### config.mk
export PLATFORM = asap7
export DESIGN_NAME = boa_pmu_ctrl
export DESIGN_NICKNAME = d
export VERILOG_FILES = /design/src/rtl/boa_pmu_ctrl.sv
export SDC_FILE = /design/constraint.sdc
export NUM_CORES = 1
export LEC_CHECK = 0
export BUFFER_PORTS_ARGS = -buffer_cell BUFx3_ASAP7_75t_R
export CAP_MARGIN = 20
export CORE_AREA = 2.5 2.5 8.6 8.8
export CORNER = TC
export CTS_BUF_LIST = BUFx2_ASAP7_75t_R
export CTS_CLUSTER_DIAMETER = 5
export DETAILED_ROUTE_END_ITERATION = 8
export DIE_AREA = 0 0 11.1 11.3
export HOLD_SLACK_MARGIN = 5.0
export MAX_ROUTING_LAYER = M5
export PLACE_DENSITY = 0.73
export SLEW_MARGIN = 5
export SYNTH_ARGS = -nofsm -noshare
export SYNTH_HDL_FRONTEND = slang
export SYNTH_SLANG_ARGS = --single-unit
### constraint.sdc
# times in ps, capacitances in fF
create_clock -name clk -period 284 [get_ports clk]
set_clock_uncertainty 10 [all_clocks]
set_input_delay 28.4 -clock clk [delete_from_list [all_inputs] [get_ports clk]]
set_output_delay 28.4 -clock clk [all_outputs]
set_load 1 [all_outputs]
### src/rtl/boa_pmu_ctrl.sv
// rtl/boa_pmu_ctrl.sv - power-management controller: button debounce, reset hold, shutdown/wake sequencing
module boa_pmu_ctrl #(
  parameter int DEBOUNCE_CYCLES    = 16,
  parameter int RST_HOLD_CYCLES    = 8,
  parameter int WAKE_SETTLE_CYCLES = 2
) (
  input  logic       clk,
  input  logic       rst_n,
  input  logic       btn_rst,
  input  logic       btn_wake,
  input  logic       shdn_req,
  input  logic       rst_req,
  output logic       core_rst,
  output logic       clk_gate,
  output logic       wake_evt,
  output logic [1:0] pmu_state
);

  localparam int MAX_CNT = (RST_HOLD_CYCLES > WAKE_SETTLE_CYCLES) ? RST_HOLD_CYCLES : WAKE_SETTLE_CYCLES;
  localparam int CW = $clog2(MAX_CNT + 1);
  localparam int DW = $clog2(DEBOUNCE_CYCLES + 1);
  localparam logic [DW-1:0] DB_LAST     = DW'(DEBOUNCE_CYCLES - 1);
  localparam logic [CW-1:0] HOLD_LOAD   = CW'(RST_HOLD_CYCLES - 1);
  localparam logic [CW-1:0] SETTLE_LOAD = CW'(WAKE_SETTLE_CYCLES - 1);

  typedef enum logic [1:0] {
    ST_RESET = 2'd0,
    ST_RUN   = 2'd1,
    ST_SHDN  = 2'd2,
    ST_WAKE  = 2'd3
  } state_t;

  // Bit 0 carries the reset button, bit 1 the wake button.
  logic [1:0]    sync1, sync2, level, press;
  logic [DW-1:0] db_cnt [2];

  state_t        state, state_nxt;
  logic [CW-1:0] cnt, cnt_nxt;
  logic          evt_nxt;
  logic          rst_any;

  always_ff @(posedge clk) begin
    if (!rst_n) begin
      sync1 <= '0;
      sync2 <= '0;
      level <= '0;
      for (int i = 0; i < 2; i++) db_cnt[i] <= '0;
    end else begin
      sync1 <= {btn_wake, btn_rst};
      sync2 <= sync1;
      for (int i = 0; i < 2; i++) begin
        if (sync2[i] == level[i]) begin
          db_cnt[i] <= '0;
        end else if (db_cnt[i] == DB_LAST) begin
          level[i]  <= ~level[i];
          db_cnt[i] <= '0;
        end else begin
          db_cnt[i] <= db_cnt[i] + 1'b1;
        end
      end
    end
  end

  // A press is the edge on which the debounced level is about to rise.
  always_comb begin
    press = '0;
    for (int i = 0; i < 2; i++) begin
      press[i] = sync2[i] & ~level[i] & (db_cnt[i] == DB_LAST);
    end
  end

  assign rst_any = press[0] | rst_req;

  always_comb begin
    state_nxt = state;
    cnt_nxt   = cnt;
    evt_nxt   = 1'b0;
    case (state)
      ST_RESET: begin
        if (rst_any)          cnt_nxt = HOLD_LOAD;
        else if (cnt == '0)   state_nxt = ST_RUN;
        else                  cnt_nxt = cnt - 1'b1;
      end
      ST_RUN: begin
        if (rst_any) begin
          state_nxt = ST_RESET;
          cnt_nxt   = HOLD_LOAD;
        end else if (shdn_req) begin
          state_nxt = ST_SHDN;
        end
      end
      ST_SHDN: begin
        if (rst_any) begin
          state_nxt = ST_RESET;
          cnt_nxt   = HOLD_LOAD;
        end else if (press[1]) begin
          state_nxt = ST_WAKE;
          cnt_nxt   = SETTLE_LOAD;
        end
      end
      ST_WAKE: begin
        if (rst_any) begin
          state_nxt = ST_RESET;
          cnt_nxt   = HOLD_LOAD;
        end else if (cnt == '0) begin
          state_nxt = ST_RUN;
          evt_nxt   = 1'b1;
        end else begin
          cnt_nxt = cnt - 1'b1;
        end
      end
      default: begin
        state_nxt = ST_RESET;
        cnt_nxt   = HOLD_LOAD;
      end
    endcase
  end

  // Outputs are flopped from the next state so they track the state register exactly.
  always_ff @(posedge clk) begin
    if (!rst_n) begin
      state     <= ST_RESET;
      cnt       <= HOLD_LOAD;
      core_rst  <= 1'b1;
      clk_gate  <= 1'b0;
      wake_evt  <= 1'b0;
      pmu_state <= 2'd0;
    end else begin
      state     <= state_nxt;
      cnt       <= cnt_nxt;
      core_rst  <= (state_nxt == ST_RESET);
      clk_gate  <= (state_nxt == ST_SHDN);
      wake_evt  <= evt_nxt;
      pmu_state <= state_nxt;
    end
  end

endmodule

==> Yosys cells after proc, flatten, opt, wreduce, memory -nomap -nowiden <==
Memories as Yosys holds them, arrays and structs flattened.
Cells that the tools add are included.
{ "op_classes": {"n_mux": 44, "eq_ne": 11, "n_reduce_logical": 8, "addsub": 3, "bitwise_logic": 17} }
{ "op_table": {"columns": ["op", "n"], "rows": [
  ["5-bit 2-to-1 mux", 6],
  ["1-bit 2-to-1 mux", 24],
  ["4-bit 2-to-1 mux", 5],
  ["2-bit 2-to-1 mux", 7],
  ["4-bit one-hot mux with 3 select lines", 1],
  ["5-bit by 1-bit adder with 5-bit output (second input constant)", 2],
  ["5-bit by 4-bit == test with 1-bit output (second input constant)", 2],
  ["2-bit one-hot mux with 4 select lines", 1],
  ["1-bit bitwise OR", 7],
  ["2-bit == test (second input constant)", 3],
  ["3-bit != test (second input constant)", 2],
  ["1-bit NOT", 6],
  ["1-bit bitwise AND", 4],
  ["2-bit logical NOT", 2],
  ["4-bit logical NOT", 1],
  ["2-bit AND reduction", 2],
  ["4-bit by 1-bit subtractor with 4-bit output (second input constant)", 1],
  ["3-bit AND reduction", 1],
  ["3-bit OR reduction", 1],
  ["1-bit == test", 2],
  ["2-bit by 1-bit == test with 1-bit output (second input constant)", 1],
  ["2-bit != test (second input constant)", 1],
  ["2-bit OR reduction", 1]
]} }
{ "totals": {"output_inout_bits": 5, "reg_bits": 15, "inputBits": 6, "word_cells": 93, "n_memories": 1, "mem_bits_rw": 10} }
{ "mem_list": {"columns": ["memory", "words", "word_bits", "rd", "rd_ports_with_merged_regs", "wr", "line", "text"], "rows": [
  ["db_cnt", 2, 5, 2, 0, 2, "35", "logic [DW-1:0] db_cnt [2];"]
]} }

==> Longest topological paths before layout <==
Gate-level depths: netlist (run 1).
{ "depth": {"depth_word": 7, "ltp_mapped": 6} }

==> Worst setup path after synthesis (run 1) <==
Ideal clock, no wire load.
{ "synth_timing": {"path_kind": "register to register", "startpoint": "memory db_cnt[0][0] (netlist name)", "endpoint": "register cnt[1]", "slack_ps": 17.6, "arrival_time_ps": 235.0, "stages_incl_launch_ff": 6, "n_path_buf": 0, "required_time_ps": 252.6, "path_cell_list": "DFFHQNx1 OR4x2 OA31x2 OA211x2 AO22x2 AOI22x1"} }
{ "synth_lines": {"columns": ["item", "line", "text"], "rows": [
  ["start, declared", "35", null],
  ["end signal, assigned", "130", "cnt <= cnt_nxt;"],
  ["end, declared", "38", "logic [CW-1:0] cnt, cnt_nxt;"]
]} }

==> results of run 1 <==
## power groups by stage
stage / registers (mW) / clock network [mW] / logic, mW
6_report: 0.105 / 0.0431 / 0.0108
4_1_cts: 0.105 / 0.0439 / 0.0107
3_3_place_gp: 0.110 / 0 / 0.00898
5_1_grt: 0.105 / 0.0466 / 0.0113
2_1_floorplan: 0.111 / 0 / 0.00603
3_5_place_dp: 0.110 / 0 / 0.00913
## path summary, 6_finish.rpt
path / to / slack (ps)
max: cnt[1] / 11
min: db_cnt[0][1] / 11
max reg2reg: cnt[1] / 11
min reg2reg: db_cnt[1][4] / 48
## layer usage
| layer | track usage [%] | up-vias |
|---|---|---|
| M1 | - | 446 |
| M2 | 5.80 | 540 |
| M3 | 4.58 | 36 |
| M4 | 1.28 | 4 |
| M5 | 0.534 | 0 |
| M6 | - | 0 |
| M7 | - | - |
## worst min-delay path: stages
cell and delay (ps):
BUFx2 15, BUFx3 28, AND3x1 21
## Yosys cell counts
library cell	instances	share of area (%)
AND4x1	2	1.3
OA211x2	5	3.7
XOR2x2	4	4.0
OA31x2	1	1.4
AND4x2	2	1.5
AND2x2	7	3.8
OA21x2	2	1.3
OAI21x1	3	2.2
AND3x1	16	8.8
BUFx2	3	1.4
AO21x1	4	2.2
DFFHQNx1	25	46
INVx1	15	4.1
OR4x1	2	1.3
AOI22x1	1	0.92
OR3x1	3	1.6
AO32x1	1	0.73
NOR2x1	2	1.1
AOI21x1	1	0.73
AND5x1	1	0.73
AO22x2	1	0.92
XNOR2x2	2	2.0
OR2x2	4	2.2
INVx2	3	1.1
OR4x2	1	0.73
NAND2x1	8	4.4
## flip-flops by register name, summed over array words and instances (netlist names)
| name | flops |
|---|---|
| state | 2 |
| cnt | 4 |
| wake_evt | 1 |
| core_rst | 1 |
| sync2 | 2 |
| sync1 | 2 |
| level | 2 |
| clk_gate | 1 |
| db_cnt | 10 |
## metrics by stage
step | total power, mW | setup WS (ps) | hold slack (ps) | cells
after detailed placement | 0.119 | 15.1 | 40.1 | 175
after CTS | 0.160 | 12.7 | 10.7 | 186
final | 0.159 | 11.3 | 11.5 | 186
after global routing | 0.163 | 6.79 | 12.2 | 186
after floorplan | 0.117 | 17.6 | 24.4 | 119
after global placement | 0.119 | 19.3 | 39.9 | 175
## placed cells by master, fill, tap and decap left out, drive strengths merged
cell type  instances
AND2               7
AND3              16
AND4               4
AND5               1
AO21               4
AO22               1
AO32               1
AOI21              1
AOI22              1
BUF               25
DFFHQN            25
INV               19
NAND2              8
NOR2               2
OA21               2
OA211              5
OA31               1
OAI21              3
OR2                4
OR3                3
OR4                3
XNOR2              2
XOR2               4
## kinds of logic after synthesis
| group | after synthesis |
|---|---|
| compound gates | 19 |
| buf+inv | 21 |
| simple gates | 48 |
| xor+xnor | 6 |
| flops | 25 |
## final cells by class
cell class                      instances  area share, %
Multi-Input combinational cell         73           39.7
Sequential cell                        25           38.2
Timing Repair Buffer                   22           9.56
Tap cell                               44           6.73
Inverter                               18           4.36
Clock buffer                            3           1.15
Clock inverter                          1          0.306
==> impl_summary.md, run 1 <==
Clock tree
The number of buffers inserted by post-CTS setup repair is 0. TritonCTS built the clock tree. The cell at the root of the clock tree is BUFx2. The total clock sinks is 25.

The clock input transition at the sequential cells of the worst setup and hold paths is 44 ps. The worst-case clock buffer depth is 2. After clock tree synthesis, the flow added hold-fix buffers numbering 7. The clock insertion delay at the later pin of the skew report is 51 ps. The number of gates resized after CTS was 0. TritonCTS created 3 clock buffers. The depth of the CTS H-tree is 1.

Floorplanning
The floorplan row count is 22. After floorplanning, the core was sized to cover 35.9 sq um. The die covers 125 sq um. In this run the horizontal extent of the chip is 11.1 um.

For this configuration, the core starts out at a cell density of between 40% and 50%. The top-level I/O count is 11. From bottom edge to top edge, the die measures 11.3 um.

Cells and area
The area overhead of the layout relative to synthesis is 19.9%. The final core utilization is 53.1%. The storage element area is 7.29 sq um. Fill cells in the final layout number 185. Cells with a size suffix above 1 make up between 40% and 50% of the layout.

After routing the design area is about 19 sq um. The final net count is 149. The repair_antennas step left the layout with diodes totalling 0. In the final layout, the multi-input gates occupy about 7.6 sq um.

Pwr
The power share of the sequential group is between 60% and 70%. The proportion of total power due to net switching is 23.1%. Summed over all nets, the switching power comes to 36.8 uW.

The clock network accounts for 27.0% of the total power. The part of the total power dissipated in combinational logic is 6.8%. In this run the power density over the cells is 8350 nW/um^2. The internal portion of total power is 122 uW. IR analysis of the VDD net gives a maximum drop of 2710 uV. Summed over all cells, the static leakage comes to roughly 18 nW.

Logic synthesis
The per-instance average area after synthesis is 0.134 sq um. The synthesized netlist devotes 0% of its cell area to adder and majority cells. The share of the synthesized netlist area taken by xor and xnor gates is 6.05%.

The cell count after synthesis is 119. Of the synthesized area, sequential elements account for between 40 and 50%. The number of synthesized register bits is 25. The post-synthesis cell type count is 26. The share of the synthesized area in compound gates (AO/OA/AOI/OAI) is 14.0%. The number of nets in the synthesized netlist is 125. For this run, the number of Yosys warnings is 1. The cell area that synthesis handed to floorplanning was 15.9 sq um.

By area, the combinational part of the netlist is dominated by simple AND/OR/NAND/NOR gates. Summing the areas of all and, or, nand and nor instances in the mapped netlist gives 27.5% of the synthesized area.

Critical path
The critical path is of the reg2reg type. The endpoint class of the critical path is a flip-flop. The worst setup path is launched from a flip-flop.

The data required time at the worst endpoint is 314 ps. The number of buffers and inverters on the critical path is 0. The critical path goes through OR4x2, OA31x2, OA211x2, AO22x2, AOI22x1. The slowest cell on the critical path is DFFHQNx1.

Of all nets on the critical path, the largest fanout is 6. In this run the number of cells on the critical path is 5. In this run the critical register-to-register path is launched from db_cnt[0][2]. In this design, the stage delay of the slowest critical-path cell is slightly below 70 ps.

The path depth of the worst reg2reg path is 5. The kind of cell with the highest combined delay on the critical path is compound AO/OA/AOI/OAI gates. Data on the critical path arrives at its endpoint at 303 ps. The launching element of the worst setup path is db_cnt[0][2].

GRT
The total overflow left after global routing is 0. Entering global routing, the biggest net connects 23 pins. The wire length of the first global-routing pass is 429 um. The number of global-route vias before repair is 1,010.

The global-route usage over all layers is 3.27%.

Placement
The final HPWL from detailed placement is between 150 and 200 um. The final weighted congestion in routability-driven placement is between 0.5 and 0.6. The count of input and output buffers is 10. The placed cell area is 18.3 sq um.

Timing
The total negative setup slack is 0 ps. Setup repair after global routing left no endpoint under its margin. At the pin with the least slew margin, the transition time is 64.8 ps. The final count of hold timing violations is 0. The total of endpoints with negative setup slack in the final report is 0. The top achievable clock speed is around 3.7 GHz. The worst pin sits at a relative slew slack of 79.7%.

The period utilization is 96.0%. The number of pins with negative max-slew slack in the final report is 0. The final period demand of the worst path is 273 ps.

Detailed routing
For this run, design rule violations remaining after detail routing come to 0. Across all layers, the routed design uses 1,026 vias. The first routing iteration left 30 violations. The ratio of routed vias to standard cells is 5.52. Before antenna repair, the detailed router went through 2 iterations.

The wire length on M4 is 18 um. The detailed router put a total of 110 um of wire on M2. After detailed routing, no signal wire sits above M5. The sum of routed wire length over all layers is around 240 um. Dividing the detail-routed wire length by the instance count gives 1.28 um. The count of antenna-violating nets left after detailed routing is 0. The sum of M3 wire segment lengths after detailed routing is 106 um.

Outcome
The flow ran to the end, and the final reports show no timing, DRC or antenna violations.

Job
Max-cap violations in this run came to 0.

Worst hold path
The startpoint of the most critical hold path is rst_n. The number of cells traversed by the worst hold path is 3. The worst min-delay path category is in2reg.
Power figures use the tool's default switching activity.
==> inputs of run 2 (changes only) <==
- BUFFER_PORTS_ARGS: -buffer_cell BUFx3_ASAP7_75t_R -> not set
- DONT_BUFFER_PORTS: not set -> 1
- PLACE_DENSITY: 0.73 -> 0.71
==> impl_summary.md, run 2 (synthesized netlist as in run 1, its figures left out) <==
Detailed routing
The count of antenna-violating nets left after detailed routing is 0 (unchanged). The DRC violation count after routing is 0 (unchanged). The DRC marker count from the first detailed-route iteration is 42 (was 30). The routed via count is 995 (was 1,026). The wire length per cell is 1.33 um (was 1.28 um). The sum of routed wire length over all layers was 240 um (was 239 um). The ratio of routed vias to standard cells came to 5.53 (was 5.52).

The first-pass iteration count of the detailed router is 3 (was 2).

Floorplanning
The vertical extent of the die was 11.3 um (unchanged). The starting density of the core is 44.3% (unchanged). The total die area is 125 sq um (unchanged). The top-level I/O count is 11 (unchanged).

The core footprint is 35.9 sq um (unchanged). The floorplan row count was 22 (unchanged). The floorplan die width was 11.1 um (unchanged).

Cells and area
Commonest non-fill, non-tap cells in the layout: 25 x DFFHQNx1, 16 x AND3x1, 15 x INVx1 (was 25 x DFFHQNx1, 16 x AND3x1, 15 x INVx1, 15 x BUFx3, 10 x BUFx2). The number of flip-flops under the largest register name is 10 (unchanged). The top register by number of flip-flops was db_cnt (unchanged). The area taken by multi-input logic gates is 7.57 sq um (unchanged). The area overhead of the layout relative to synthesis is 16.4% (was 19.9%). The count of antenna diodes in the layout came to 0 (unchanged). The share of layout cells above drive strength 1 came to 38.2% (was 40.8%). The final net count is 143 (was 149). The most frequent standard cell in the layout excluding fill and tap cells is DFFHQNx1 (unchanged). The fill cell total of the finished layout came to 184 (was 185). Largest registers: db_cnt x10, cnt x4 (unchanged). The storage element area is 7.29 sq um (unchanged).

Timing
The top achievable clock speed is 3.65 GHz (was 3.67 GHz). The worst slew margin relative to its limit is 79.0% (was 79.7%). RSZ-0062 raised after global routing: false (unchanged). The period utilization was 96.5% (was 96.0%).

The total negative setup slack is 0 ps (unchanged). The final count of hold timing violations was 0 (unchanged). The total of endpoints with negative setup slack in the final report came to 0 (unchanged). The final period demand of the worst path is 274 ps (was 273 ps). The worst-case hold slack is 14.5 ps (was 11.5 ps). The slew at the pin closest to its max-slew limit came to 67.2 ps (was 64.8 ps). The number of pins with negative max-slew slack in the final report is 0 (unchanged).

Critical path
The arrival time at the worst endpoint is 299 ps (was 303 ps). The critical register-to-register path startpoint is db_cnt[0][2] (unchanged). The endpoint class of the critical path is a flip-flop (unchanged).

The data required time at the worst endpoint is 309 ps (was 314 ps). The reg-to-reg critical path endpoint is cnt[1] (unchanged). The largest fanout on the critical path is 6 (unchanged).

The slack of the worst reg-to-reg path is 10 ps (was 11 ps). The category of the critical setup timing path is reg2reg (unchanged). The path depth of the worst reg2reg path is 5 (unchanged). The critical path launch point type is a flip-flop (unchanged).

Pwr
The share of total power in the clock network is 27.7% (was 27.0%). The internal portion of total power came to 124 uW (was 122 uW). The cell area power density came to 8580 nW/um^2 (was 8350 nW/um^2). The total power is 159 uW (about the same).

The part of the total power dissipated in combinational logic is 6.0% (was 6.8%). The net switching power is 35.0 uW (was 36.8 uW). The peak supply drop is 2570 uV (was 2710 uV). The proportion of total power due to net switching is 22.0% (was 23.1%). The power share of the sequential group is 66.3% (was 66.2%).

The cell leakage power is 17.0 nW (was 18.0 nW).

Clock tree
The clock tree from TritonCTS is done (unchanged). The cell at the root of the clock tree was BUFx2 (unchanged). The number of buffers inserted by post-CTS setup repair is 0 (unchanged).

The depth of the CTS H-tree was 1 (unchanged). The worst-case clock buffer depth is 2 (unchanged). The number of hold-repair buffers added at the cts stage came to 9 (was 7).

The clock insertion delay at the later pin of the skew report is 49 ps (was 51 ps). The number of resized instances in the post-cts repair step is 0 (unchanged). The CTS buffer count came to 3 (unchanged).

The clock input transition at the sequential cells of the worst setup and hold paths is 39 ps (was 44 ps). The total clock sinks is 25 (unchanged).

Worst hold path
The hold path endpoint is sync1[1] (was db_cnt[0][1]). The worst min-delay path category is in2reg (unchanged). The startpoint of the most critical hold path is btn_wake (was rst_n). The number of cells traversed by the worst hold path is 4 (was 3).

Placement
The final HPWL from detailed placement is 179 um (was 183 um). The count of input and output buffers was 0 (was 10). The final weighted congestion in routability-driven placement came to 0.514 (was 0.501).

GRT
The global-route usage over all layers came to 3.27% (about the same). The largest net degree at the start of global routing is 22 (was 23). The wire length of the first global-routing pass is 416 um (was 429 um). The number of global-route vias before repair is 963 (was 1,010). The residual overflow from global routing is 0 (unchanged).

Job
The max-cap check violation count came to 0 (unchanged).

Outcome
Outcome: finished, final reports clean (unchanged).
run 2: cell count changes in the layout (fill, tap and decap cells not counted):
cell   before  now
INVx2       4    3
BUFx3      15    6
BUFx2      10   14
run 2: worst max path at each step:
stage	startpoint	to	slack, ps
floorplan	db_cnt[0][0]	cnt[1]	18
finish	db_cnt[0][2]	cnt[1]	10
detailed placement	db_cnt[0][2]	cnt[1]	14
CTS	db_cnt[0][2]	cnt[1]	10
global placement	db_cnt[0][2]	cnt[1]	19
global route	db_cnt[0][2]	cnt[1]	2
run 2: area by class of cell:
cell class / count / share of cell area (%)
Sequential cell: 25 / 39.4
Timing Repair Buffer: 16 / 6.77
Inverter: 18 / 4.49
Multi-Input combinational cell: 73 / 40.9
Clock buffer: 4 / 1.57
Tap cell: 44 / 6.93
run 2: per-layer routing:
metal / global-route usage (%) / wire length, um
M6: - / 0
M2: 5.64 / 105
M5: 0.635 / 5
M4: 1.73 / 25
M3: 4.28 / 104
M7: - / 0
run 2: stage by stage:
stage	instances	instance area [sq um]	setup slack (ps)	utilization [%]
final	180	18.5	9.90	51.5
after global routing	180	18.5	1.91	51.5
after CTS	179	18.4	10.1	51.3
after floorplan	119	15.9	17.6	-
after global placement	166	17.5	19.4	48.7
after detailed placement	166	17.5	14.5	48.7
run 2: power by group through the flow:
stage / registers (mW) / logic (mW) / clock network, mW
global placement: 0.110 / 0.00627 / 0
global route: 0.105 / 0.0101 / 0.0480
finish: 0.105 / 0.00953 / 0.0440
floorplan: 0.111 / 0.00603 / 0
CTS: 0.105 / 0.00934 / 0.0450
detailed placement: 0.110 / 0.00636 / 0
run 2: worst max-delay path, cell delays in order, from the launching register on:
cell and delay (ps):
DFFHQNx1 68, OR4x2 58, OA31x2 34, OA211x2 45
AO22x2 29, AOI22x1 14
